===== config.mk =====
export PLATFORM = asap7
export DESIGN_NAME = hilo_muldiv_sequencer
export DESIGN_NICKNAME = d
export VERILOG_FILES = /design/src/rtl/hilo_muldiv_sequencer.sv
export SDC_FILE = /design/constraint.sdc
export NUM_CORES = 1
export LEC_CHECK = 0
export BUFFER_PORTS_ARGS = -buffer_cell BUFx2_ASAP7_75t_R
export CORE_MARGIN = 2
export CORE_UTILIZATION = 54
export CORNER = BC
export DETAILED_ROUTE_END_ITERATION = 8
export PLACE_DENSITY = 0.75
export SLEW_MARGIN = 10
export SYNTH_ARGS = -nofsm -noshare
export SYNTH_HDL_FRONTEND = slang
export SYNTH_SLANG_ARGS = --single-unit

===== constraint.sdc =====
# times in ps, capacitances in fF
create_clock -name Clk -period 640 [get_ports Clk]
set_input_delay 32 -clock Clk [delete_from_list [all_inputs] [get_ports Clk]]
set_output_delay 32 -clock Clk [all_outputs]
set_load 2 [all_outputs]

===== src/rtl/hilo_muldiv_sequencer.sv =====
// hilo_muldiv_sequencer: multi-cycle MULT/DIV unit that owns the Hi/Lo registers.
// One add/subtract per cycle serves both shift-add multiply and restoring divide.
// Ports: Clk, Reset (async, active-low), Start/Op/A/B (op from EX),
//   HiLoRead (mfhi/mflo in ID), HiWrite/LoWrite/WData (mthi/mtlo),
//   Hi_reg/Lo_reg (architectural Hi/Lo), Busy, Stall, Done (1-cycle pulse),
//   DivByZero (last completed op was a divide by zero).
// Optional: define MULDIV_ACC_EN to enable MADD (Op 100) and MSUB (Op 101).
module hilo_muldiv_sequencer #(
    parameter int               WIDTH  = 32,
    parameter logic [WIDTH-1:0] DBZ_LO = {WIDTH{1'b1}}
) (
    input  logic             Clk,
    input  logic             Reset,
    input  logic             Start,
    input  logic [2:0]       Op,
    input  logic [WIDTH-1:0] A,
    input  logic [WIDTH-1:0] B,
    input  logic             HiLoRead,
    input  logic             HiWrite,
    input  logic             LoWrite,
    input  logic [WIDTH-1:0] WData,
    output logic [WIDTH-1:0] Hi_reg,
    output logic [WIDTH-1:0] Lo_reg,
    output logic             Busy,
    output logic             Stall,
    output logic             Done,
    output logic             DivByZero
);

    localparam int CNT_W = $clog2(WIDTH) + 1;
    localparam logic [CNT_W-1:0] LAST = CNT_W'(WIDTH - 1);

    typedef enum logic [1:0] {
        S_IDLE,
        S_MUL,
        S_DIV,
        S_FIX
    } state_t;

    state_t r_state;
    state_t w_next;

    logic [WIDTH-1:0] r_hi_reg;
    logic [WIDTH-1:0] r_lo_reg;
    logic [WIDTH-1:0] r_acc_hi;
    logic [WIDTH-1:0] r_acc_lo;
    logic [WIDTH-1:0] r_opnd;
    logic [CNT_W-1:0] r_cnt;
    logic             r_is_div;
    logic             r_is_dbz;
    logic             r_neg_q;
    logic             r_neg_r;
    logic             r_done;
    logic             r_dbz_flag;

    logic             w_valid;
    logic             w_signed;
    logic             w_div;
    logic             w_dbz;
    logic             w_accept;
    logic [WIDTH-1:0] w_abs_a;
    logic [WIDTH-1:0] w_abs_b;
    logic             w_mode_mul;
    logic [WIDTH:0]   w_opa;
    logic [WIDTH:0]   w_opb;
    logic [WIDTH:0]   w_sum;
    logic             w_ge;
    logic [2*WIDTH-1:0] w_prod;
    logic [WIDTH-1:0] w_quo;
    logic [WIDTH-1:0] w_rem;

`ifdef MULDIV_ACC_EN
    logic             w_acc;
    logic             w_sub;
    logic             r_is_acc;
    logic             r_is_sub;
    logic [2*WIDTH-1:0] w_acc_res;
`endif

    // Op decode
    always_comb begin
        w_valid  = 1'b0;
        w_signed = 1'b0;
        w_div    = 1'b0;
`ifdef MULDIV_ACC_EN
        w_acc    = 1'b0;
        w_sub    = 1'b0;
`endif
        case (Op)
            3'b000: begin
                w_valid  = 1'b1;
                w_signed = 1'b1;
            end
            3'b001: w_valid = 1'b1;
            3'b010: begin
                w_valid  = 1'b1;
                w_signed = 1'b1;
                w_div    = 1'b1;
            end
            3'b011: begin
                w_valid = 1'b1;
                w_div   = 1'b1;
            end
`ifdef MULDIV_ACC_EN
            3'b100: begin
                w_valid  = 1'b1;
                w_signed = 1'b1;
                w_acc    = 1'b1;
            end
            3'b101: begin
                w_valid  = 1'b1;
                w_signed = 1'b1;
                w_acc    = 1'b1;
                w_sub    = 1'b1;
            end
`endif
            default: w_valid = 1'b0;
        endcase
    end

    assign w_accept = (r_state == S_IDLE) & Start & w_valid;
    assign w_dbz    = w_div & (B == '0);
    assign w_abs_a  = (w_signed & A[WIDTH-1]) ? -A : A;
    assign w_abs_b  = (w_signed & B[WIDTH-1]) ? -B : B;

    // Shared adder: multiply adds the multiplicand to the upper half;
    // divide subtracts the divisor from the shifted partial remainder.
    assign w_mode_mul = (r_state == S_MUL);
    assign w_opa = w_mode_mul ? {1'b0, r_acc_hi}
                              : {r_acc_hi, r_acc_lo[WIDTH-1]};
    assign w_opb = w_mode_mul ? {1'b0, r_opnd} : ~{1'b0, r_opnd};
    assign w_sum = w_opa + w_opb + {{WIDTH{1'b0}}, ~w_mode_mul};
    // Partial remainder < divisor, so bit WIDTH of the difference is the borrow.
    assign w_ge  = ~w_sum[WIDTH];

    assign w_prod = r_neg_q ? -{r_acc_hi, r_acc_lo} : {r_acc_hi, r_acc_lo};
    assign w_quo  = r_neg_q ? -r_acc_lo : r_acc_lo;
    assign w_rem  = r_neg_r ? -r_acc_hi : r_acc_hi;

`ifdef MULDIV_ACC_EN
    assign w_acc_res = r_is_sub ? ({r_hi_reg, r_lo_reg} - w_prod)
                                : ({r_hi_reg, r_lo_reg} + w_prod);
`endif

    always_ff @(posedge Clk or negedge Reset) begin
        if (!Reset) begin
            r_state <= S_IDLE;
        end else begin
            r_state <= w_next;
        end
    end

    always_comb begin
        w_next = r_state;
        case (r_state)
            S_IDLE: begin
                if (w_accept) begin
                    if (w_dbz) begin
                        w_next = S_FIX;
                    end else if (w_div) begin
                        w_next = S_DIV;
                    end else begin
                        w_next = S_MUL;
                    end
                end
            end
            S_MUL, S_DIV: begin
                if (r_cnt == LAST) begin
                    w_next = S_FIX;
                end
            end
            S_FIX:   w_next = S_IDLE;
            default: w_next = S_IDLE;
        endcase
    end

    always_ff @(posedge Clk or negedge Reset) begin
        if (!Reset) begin
            r_hi_reg   <= '0;
            r_lo_reg   <= '0;
            r_acc_hi   <= '0;
            r_acc_lo   <= '0;
            r_opnd     <= '0;
            r_cnt      <= '0;
            r_is_div   <= 1'b0;
            r_is_dbz   <= 1'b0;
            r_neg_q    <= 1'b0;
            r_neg_r    <= 1'b0;
            r_done     <= 1'b0;
            r_dbz_flag <= 1'b0;
`ifdef MULDIV_ACC_EN
            r_is_acc   <= 1'b0;
            r_is_sub   <= 1'b0;
`endif
        end else begin
            r_done <= 1'b0;
            if (r_state == S_IDLE) begin
                if (HiWrite) r_hi_reg <= WData;
                if (LoWrite) r_lo_reg <= WData;
            end
            if (w_accept) begin
                r_cnt      <= '0;
                r_dbz_flag <= 1'b0;
                r_is_div   <= w_div;
                r_is_dbz   <= w_dbz;
                r_neg_q    <= w_signed & (A[WIDTH-1] ^ B[WIDTH-1]);
                r_neg_r    <= w_signed & A[WIDTH-1];
                r_acc_hi   <= '0;
                // Divide-by-zero keeps the raw dividend for Hi.
                r_acc_lo   <= w_div ? (w_dbz ? A : w_abs_a) : w_abs_b;
                r_opnd     <= w_div ? w_abs_b : w_abs_a;
`ifdef MULDIV_ACC_EN
                r_is_acc   <= w_acc;
                r_is_sub   <= w_sub;
`endif
            end
            case (r_state)
                S_MUL: begin
                    r_cnt <= r_cnt + 1'b1;
                    if (r_acc_lo[0]) begin
                        {r_acc_hi, r_acc_lo} <= {w_sum, r_acc_lo[WIDTH-1:1]};
                    end else begin
                        {r_acc_hi, r_acc_lo} <= {1'b0, r_acc_hi,
                                                 r_acc_lo[WIDTH-1:1]};
                    end
                end
                S_DIV: begin
                    r_cnt    <= r_cnt + 1'b1;
                    r_acc_hi <= w_ge ? w_sum[WIDTH-1:0]
                                     : {r_acc_hi[WIDTH-2:0], r_acc_lo[WIDTH-1]};
                    r_acc_lo <= {r_acc_lo[WIDTH-2:0], w_ge};
                end
                S_FIX: begin
                    r_done <= 1'b1;
                    if (r_is_dbz) begin
                        r_hi_reg   <= r_acc_lo;
                        r_lo_reg   <= DBZ_LO;
                        r_dbz_flag <= 1'b1;
                    end else if (r_is_div) begin
                        r_hi_reg <= w_rem;
                        r_lo_reg <= w_quo;
`ifdef MULDIV_ACC_EN
                    end else if (r_is_acc) begin
                        {r_hi_reg, r_lo_reg} <= w_acc_res;
`endif
                    end else begin
                        {r_hi_reg, r_lo_reg} <= w_prod;
                    end
                end
                default: ;
            endcase
        end
    end

    assign Hi_reg    = r_hi_reg;
    assign Lo_reg    = r_lo_reg;
    assign Busy      = (r_state != S_IDLE);
    assign Stall     = Busy & (HiLoRead | Start | HiWrite | LoWrite);
    assign Done      = r_done;
    assign DivByZero = r_dbz_flag;

endmodule


==> metrics, run 1 <==
final hold vios=0; top_reg_cell synth=DFFASRHQNx1; power density cells=20800 nW/um^2; Iter 0 DRT Violations=702; Layout Utilization=59.57%; area occupied by multi-input gates=184.7 um^2; WL M3=4.108 mm; slew margin rel.=25.41%; Final min period=538.4 ps; fill count=2548; crit path DAT=581 ps; Routed M2 length=2.641 mm; register area=65.96 um^2; fin nets=2517; # port buffers=172; Netlist cell types=45; outcome=finished clean; commonest non-fill, non-tap cells in the layout=242 x AO21x1, 196 x BUFx2, 174 x DFFASRHQNx1, 174 x TIEHIx1, 165 x INVx1; Vias/cell=9.275; share of cells above drive strength 1=41.91%; Startpoint Class=flop; Worst Max-Slew Pin Slew=238.7 ps; largest net degree at the start of global routing=83; vias in the first global route=20150; Syn Std Cell Area=273.3 um^2; DIE WIDTH=26.50 um; hpwl dp=6.444 mm; CTS max path bufs=2; synthesized flop and latch total=174; Worst Path Max Fanout=68; Reg2Reg Setup Slack=102 ps; gr usage total=13.72%; post-DR wirelength/cell=3.235 um; count of final max-slew check failures=0; commonest non-fill, non-tap cell in the layout=AO21x1; Overflow after GRT=0; area growth from synthesis to layout=8.145%; sequential share of the synthesized area=24.13%; Core Region=496.2 um^2; drc violations=0; number of cell rows=82; cell leakage power=175.4 nW; H-tree levels=4; Syn Area/Cell=0.1238 um^2; Peak VDD IR=7.429 mV; die height=26.50 um; setup repair after global routing missed its margin=false; Worst-Skew Late Latency=67 ps; die area=702.1 um^2; I/O pins=173; first-pass GRT wire length=12.15 mm; Req. time, crit path=683 ps; Final period util=84.12%; CTS resizes=0; Setup CP Type=flop to flop; Mapped Cells=2208; Antenna Nets Post-Route=0; max cap viols=0; Worst setup EP type=flop; Vias=24000; Synth async-reset ratio=100.0%; Initial DRT Pass Iterations=4; DRT Wirelength=8.371 mm; total power=6.147 mW; CTS tree=built; starting density of the core=55.09%; Synth warnings=1; Hold WC Path Type=input pin to flop; GP Congestion=0.6399; CTS sink count=174; M4 WL=1.345 mm; final setup fails=0; n_diodes=0; clock root cell=BUFx8; Min Hold Slack=2.065 ps; Final Skew=10.12 ps; FMAX=1857 MHz; Num CTS Buffers=17; Worst-path clk slew=14 ps; setup_tns=0 ps
==> kinds of logic (layout without fill, tap and decap cells) <==
family                     count (synthesis)  after routing  synth area share, %
adders and majority gates                  5              5               0.2667
buffers and inverters                    375            418                8.316
AOI/OAI and AO/OA                        759            759                32.47
DFF                                      174            174                24.13
and+or+nand+nor                          705            705                23.69
xor gates and xnor gates                 189            189                11.11
other                                      1            174              0.01600
==> power breakdown <==
part | switching [mW] | total, mW | leakage (nW) | internal (mW)
logic | 2.20 | 4.57 | 148 | 2.37
registers | 0.380 | 1.09 | 19.9 | 0.714
clock network | 0.213 | 0.485 | 7.00 | 0.271
total | 2.79 | 6.15 | 175 | 3.36
==> area by class of cell <==
type	count	share of cell area, %
Tie cell	174	2.575
Clock buffer	19	1.899
Timing Repair Buffer	215	5.421
Sequential cell	174	22.32
Tap cell	164	1.618
Inverter	171	2.560
Multi-Input combinational cell	1658	62.49
Clock inverter	13	1.125
==> final timing paths <==
kind,startpoint,end,depth (start not counted)
worst max-delay path,r_state[0]$_DFFE_PN0P_,r_acc_hi[16]$_DFFE_PN0P_,11
worst min-delay path,WData[26],Hi_reg[26]$_DFFE_PN0P_,3
worst max register to register,r_state[0]$_DFFE_PN0P_,r_acc_hi[16]$_DFFE_PN0P_,11
worst min register to register,Hi_reg[21]$_DFFE_PN0P_,Hi_reg[21]$_DFFE_PN0P_,1
max in group asynchronous,Reset,r_opnd[22]$_DFFE_PN0P_,3
min in group asynchronous,Reset,Lo_reg[9]$_DFFE_PN0P_,2
==> critical path, cell delays in order, from the launching register on <==
cell and delay (ps):
DFFASRHQNx1 46, BUFx3 38, OA211x2 55, OR4x1 41
OR5x1 40, OR5x1 38, OR2x2 19, OA221x2 34
XOR2x2 60, OR3x1 36, OA211x2 28, AOI21x1 9
==> metal layers <==
layer,part of all wire [%],vias to the layer above,track usage (%)
M4,16,282,4.227
M5,3.2,8,3.187
M6,0.048,0,0
M2,32,12850,31.33
M7,0,-,0
M1,-,8253,-
M3,49,2612,27.95
==> what timing repair did <==
item,in CTS,in global routing
setup buffers,0,0
hold endpoints to repair,25,1
hold buffers,23,1
==> synthesized netlist by cell type, types with 8 or more instances <==
| cell type | count | area share [%] |
|---|---|---|
| OR2x2 | 99 | 3.2 |
| INVx1 | 165 | 2.6 |
| XOR2x2 | 55 | 3.2 |
| OA221x2 | 8 | 0.68 |
| BUFx2 | 192 | 5.1 |
| AOI21x1 | 33 | 1.4 |
| OA222x2 | 18 | 1.2 |
| NOR2x1 | 76 | 2.4 |
| AO21x1 | 242 | 7.7 |
| OA22x2 | 12 | 0.64 |
| AND3x1 | 94 | 3.0 |
| NAND2x1 | 80 | 2.6 |
| BUFx3 | 10 | 0.32 |
| AND2x2 | 97 | 3.1 |
| OAI21x1 | 34 | 1.5 |
| XNOR2x2 | 130 | 7.6 |
| AOI22x1 | 8 | 0.43 |
| OAI22x1 | 14 | 0.75 |
| AND4x1 | 58 | 2.2 |
| OA21x2 | 123 | 4.6 |
| DFFASRHQNx1 | 174 | 24 |
| AO221x1 | 26 | 1.4 |
| OA211x2 | 161 | 6.9 |
| OR4x1 | 61 | 2.3 |
| OR5x1 | 13 | 0.55 |
| AO222x2 | 26 | 1.7 |
| AO211x2 | 19 | 1.6 |
| AO32x1 | 13 | 0.55 |
| OR3x1 | 101 | 3.2 |
| AND5x1 | 19 | 0.81 |
==> stage by stage <==
step                      std cells  setup slack [ps]  instance area [um^2]
after global placement         2532             133.0                 284.9
after detailed placement       2532             127.6                 284.9
after floorplan                2381             122.7                 280.9
final                          2588             101.6                 295.6
after global routing           2588             98.66                 295.6
after CTS                      2587             121.4                 295.5
No activity file was read; power rests on OpenSTA's default activity.
==> inputs of run 2 (changes only) <==
- ABC_AREA: default -> 1
- clock period: 640 -> 514 ps (I/O delays scaled with it)
==> run 2 against run 1 <==
Compared with the run above:
- worst setup slack got worse by 72 ps
- global-route usage down 0.90 points
- clock skew rose by 4.1 ps
- count of clock-buffer cells in the layout down 2
- first-iteration DRC count fell by 32%
- critical path depth grew 5
==> metrics, run 2 <==
Final period util=94.22%; final hold vios=0; H-tree levels=4; CTS tree=built; number of cell rows=87; post-DR wirelength/cell=2.626 um; Startpoint Class=flop; Initial DRT Pass Iterations=4; hpwl dp=6.578 mm; count of final max-slew check failures=0; Vias/cell=7.821; Final Skew=14.24 ps; Final min period=484.3 ps; Num CTS Buffers=17; Overflow after GRT=0; drc violations=0; first-pass GRT wire length=12.55 mm; Worst-Skew Late Latency=69 ps; Req. time, crit path=556 ps; Core Region=556.9 um^2; slew margin rel.=7.626%; Worst Max-Slew Pin Slew=295.6 ps; crit path DAT=526 ps; Vias=24860; sequential share of the synthesized area=21.59%; max cap viols=0; Synth warnings=1; fin nets=3097; setup_tns=0 ps; Worst Path Max Fanout=32; Syn Area/Cell=0.1164 um^2; Synth async-reset ratio=100.0%; FMAX=2065 MHz; starting density of the core=54.86%; Routed M2 length=2.864 mm; register area=65.96 um^2; Post-synth top cells=352 x INVx1, 306 x NAND2x1, 218 x NOR2x1; GP Congestion=0.6396; share of cells above drive strength 1=30.39%; Hold WC Path Type=input pin to flop; Netlist cell types=40; area occupied by multi-input gates=210.8 um^2; DIE WIDTH=27.78 um; area growth from synthesis to layout=11.33%; outcome=finished clean; cell taking the most area after synthesis=DFFASRHQNx1; Synth area leaders=DFFASRHQNx1 22%, NAND2x1 8.8%, XOR2x2 8.5%; top_reg_cell synth=DFFASRHQNx1; count leader, synth=INVx1; Iter 0 DRT Violations=474; CTS max path bufs=2; largest net degree at the start of global routing=84; Setup CP Type=flop to flop; Layout Utilization=61.07%; fill count=2826; commonest non-fill, non-tap cell in the layout=INVx1; vias in the first global route=21920; die height=27.78 um; die area=772.0 um^2; synthesized flop and latch total=174; clock root cell=BUFx8; commonest non-fill, non-tap cells in the layout=352 x INVx1, 308 x BUFx2, 306 x NAND2x1; Worst-path clk slew=12 ps; share of the synthesized area in the top cell type=21.59%; DRT Wirelength=8.347 mm; M4 WL=1.144 mm; Worst setup EP type=flop; WL M3=4.151 mm; gr usage total=12.82%; Antenna Nets Post-Route=0; n_diodes=0; # port buffers=172; setup repair after global routing missed its margin=false; I/O pins=173; Syn Std Cell Area=305.5 um^2; final setup fails=0; CTS sink count=174; Mapped Cells=2625
==> run 2: final cells by class <==
class,instances,share of cell area (%)
clock buffer,17,1.561
clock inverter,15,1.128
inverter,356,4.622
multi-input combinational,1928,61.99
sequential,174,19.40
tap,174,1.492
tie,174,2.238
timing repair buffer,340,7.580
==> run 2: cells by family after synthesis <==
kind of cell / after synthesis / share of synthesized area [%]
AOI/OAI and AO/OA: 882 / 32.75
xor gates and xnor gates: 204 / 10.72
adders and majority gates: 1 / 0.06682
buffers and inverters: 522 / 9.426
DFF: 174 / 21.59
other: 1 / 0.01432
and+or+nand+nor: 841 / 25.43
==> run 2: routing by layer <==
layer  track usage [%]  part of all wire, %  vias to the layer above
M1                   -                    -                     9184
M2               29.45                   34                    13530
M3               26.54                   50                     1972
M4               3.944                   14                      167
M5               2.192                  2.2                        2
M6                   0                0.012                        0
M7                   0                    0                        -
==> run 2: final timing paths <==
check / start / endpoint / slack (ps) / cells past startpoint
setup / recovery: r_state[0]$_DFFE_PN0P_ / r_acc_hi[9]$_DFFE_PN0P_ / 30 / 16
hold / removal: B[15] / r_acc_lo[15]$_DFFE_PN0P_ / 4 / 5
setup reg to reg: r_state[0]$_DFFE_PN0P_ / r_acc_hi[9]$_DFFE_PN0P_ / 30 / 16
hold reg to reg: Lo_reg[9]$_DFFE_PN0P_ / Lo_reg[9]$_DFFE_PN0P_ / 40 / 1
max in group asynchronous: Reset / Lo_reg[9]$_DFFE_PN0P_ / 422 / 5
min in group asynchronous: Reset / r_opnd[3]$_DFFE_PN0P_ / 8 / 5
==> run 2: per-stage QoR <==
step | worst slack (ps) | hold WS (ps) | cells | cell area, um^2
6_report | 29.70 | 4.467 | 3178 | 340.1
2_1_floorplan | 103.7 | 8.797 | 2798 | 313.0
3_5_place_dp | 44.08 | 39.36 | 3009 | 321.0
3_3_place_gp | 49.20 | 39.51 | 3009 | 321.0
5_1_grt | 13.60 | 0.4075 | 3178 | 340.1
4_1_cts | 31.45 | 0.1012 | 3177 | 340.0
==> run 2: worst max-delay path, stage by stage, from the launching register on <==
cell	delay (ps)
DFFASRHQNx1	64
INVx8	26
NAND2x2	45
BUFx6f	30
XOR2x2	34
XOR2x2	35
NAND2x2	9
INVx1	15
NAND2x1	16
NOR2x1	14
AND2x2	18
INVx2	5
OAI21x1	16
XOR2x2	71
NAND2x1	26
AOI21x1	13
NAND2x1	9
==> run 2: repair_timing <==
item	4_1_cts	5_1_grt
setup buffers	0	0
setup endpoints to repair	0	0
gates resized for setup	0	0
hold endpoints to repair	156	1
hold buffers	136	1
Power of run 2 is not shown: default switching activity piles up to over one toggle a cycle in this logic, so the estimate is an artifact.
==> inputs of run 3 (changes only) <==
- CORE_MARGIN: 2 -> 1.5
==> run 3 against run 2 <==
Compared with the run above:
- routed wire length fell by 2.0%
- cell count fell by 0.82%
- die area fell by 7.1%
- sequential share of layout area rose by 0.17 points
- maximum frequency fell by 2.7%
==> metrics, run 3 (same netlist as run 2, synthesis figures left out) <==
Final min period=498.0 ps; min-delay src=WData[19]; Worst Hold End=Lo_reg[19]$_DFFE_PN0P_; Core Region=558.1 um^2; number of cell rows=87; worst r2r src=r_state[0]$_DFFE_PN0P_; clock root cell=BUFx8; H-tree levels=4; area growth from synthesis to layout=10.33%; Worst setup EP type=flop; commonest non-fill, non-tap cell in the layout=INVx1; Overflow after GRT=0; CTS max path bufs=2; Setup CP Type=flop to flop; slew margin rel.=1.432%; I/O pins=173; Reg2Reg Setup Slack=16 ps; register area=65.96 um^2; count of final max-slew check failures=0; Initial DRT Pass Iterations=4; die area=717.4 um^2; CTS sink count=174; crit path DAT=543 ps; final hold vios=0; Worst Max-Slew Pin Slew=315.4 ps; commonest non-fill, non-tap cells in the layout=352 x INVx1, 306 x NAND2x1, 281 x BUFx2; Startpoint Class=flop; Num CTS Buffers=17; gr usage total=13.68%; Final period util=96.88%; Vias/cell=7.823; Worst Path Max Fanout=32; fill count=2973; final setup fails=0; hold path depth=5; largest net degree at the start of global routing=92; fin nets=3071; area occupied by multi-input gates=210.8 um^2; Worst-Skew Late Latency=65 ps; drc violations=0; Hold WC Path Type=input pin to flop; CTS tree=built; Req. time, crit path=559 ps; vias in the first global route=22060; post-DR wirelength/cell=2.595 um; DRT Wirelength=8.180 mm; Iter 0 DRT Violations=508; hpwl dp=6.483 mm; n_diodes=0; first-pass GRT wire length=12.33 mm; GP Congestion=0.6564; Setup crit start=r_state[0]$_DFFE_PN0P_; reg-to-reg endpoint=r_acc_hi[9]$_DFFE_PN0P_; FMAX=2008 MHz; outcome=finished clean; starting density of the core=54.73%; share of cells above drive strength 1=29.79%; # port buffers=172; setup_tns=0 ps; Final Skew=7.124 ps; DIE WIDTH=26.78 um; Antenna Nets Post-Route=0; die height=26.78 um; Worst-path clk slew=11 ps; max cap viols=0; Vias=24660; # Post-CTS Setup Buffers=0; FF-to-FF path depth=16; setup repair after global routing missed its margin=false
## run 3: cell count changes in the layout (fill, tap and decap cells not counted), sizes merged
cell,previous run,this run
BUF,357,335
CKINVDC,10,5
INV,361,362
## run 3: worst max path at each step
stage	end	cells past startpoint
final	r_acc_hi[9]$_DFFE_PN0P_	16
after global routing	r_acc_hi[9]$_DFFE_PN0P_	16
after CTS	r_acc_hi[9]$_DFFE_PN0P_	16
after detailed placement	r_acc_hi[9]$_DFFE_PN0P_	16
after global placement	r_acc_hi[9]$_DFFE_PN0P_	16
after floorplan	r_acc_hi[25]$_DFFE_PN0P_	18
## run 3: stage by stage
| step | hold WS [ps] | std cells | setup slack, ps | util (%) | area (um^2) |
|---|---|---|---|---|---|
| after global placement | 39.27 | 3012 | 45.44 | 57.53 | 321.1 |
| after CTS | 0.02846 | 3152 | 26.13 | 60.39 | 337.0 |
| after global routing | 0.8714 | 3152 | 4.069 | 60.39 | 337.0 |
| after floorplan | 8.797 | 2798 | 103.7 | - | 313.0 |
| final | 3.204 | 3152 | 16.01 | 60.39 | 337.0 |
| after detailed placement | 39.48 | 3012 | 38.09 | 57.53 | 321.1 |
## run 3: cell type report
| class | count | share of cell area (%) |
|---|---|---|
| clock buffers | 21 | 1.739 |
| repair buffers | 314 | 7.064 |
| tie cells | 174 | 2.258 |
| clock inverters | 11 | 0.6575 |
| flip-flops and latches | 174 | 19.57 |
| inverters | 356 | 4.663 |
| multi-input cells | 1928 | 62.54 |
| well taps | 174 | 1.505 |
## run 3: what timing repair did
action                    4_1_cts  5_1_grt
hold endpoints to repair      147        0
resized for setup               0        0
hold buffers                  108        0
## run 3: worst max-delay path, stage by stage, from the launching register on
cell and delay (ps):
DFFASRHQNx1 65, INVx8 23, NAND2x2 47, BUFx6f 31, XOR2x2 33, XOR2x2 35
NAND2x2 9, INVx1 15, NAND2x1 16, NOR2x1 14, AND2x2 18, INVx2 5
OAI21x1 16, XOR2x2 66, NAND2x1 28, AOI21x1 12, NAND2x1 9
## run 3: routing by layer
layer  vias to the layer above  wire length [um]  part of all wire (%)  track usage, %
M7                           -                 0                     0               0
M3                        1884              4028                    49           27.84
M4                         181              1106                    14           4.714
M1                        9131                 -                     -               -
M5                           6               233                   2.8           2.934
M6                           0                 1                 0.012               0
M2                       13460              2809                    34           31.19
Power of run 3 is left out for the same reason.
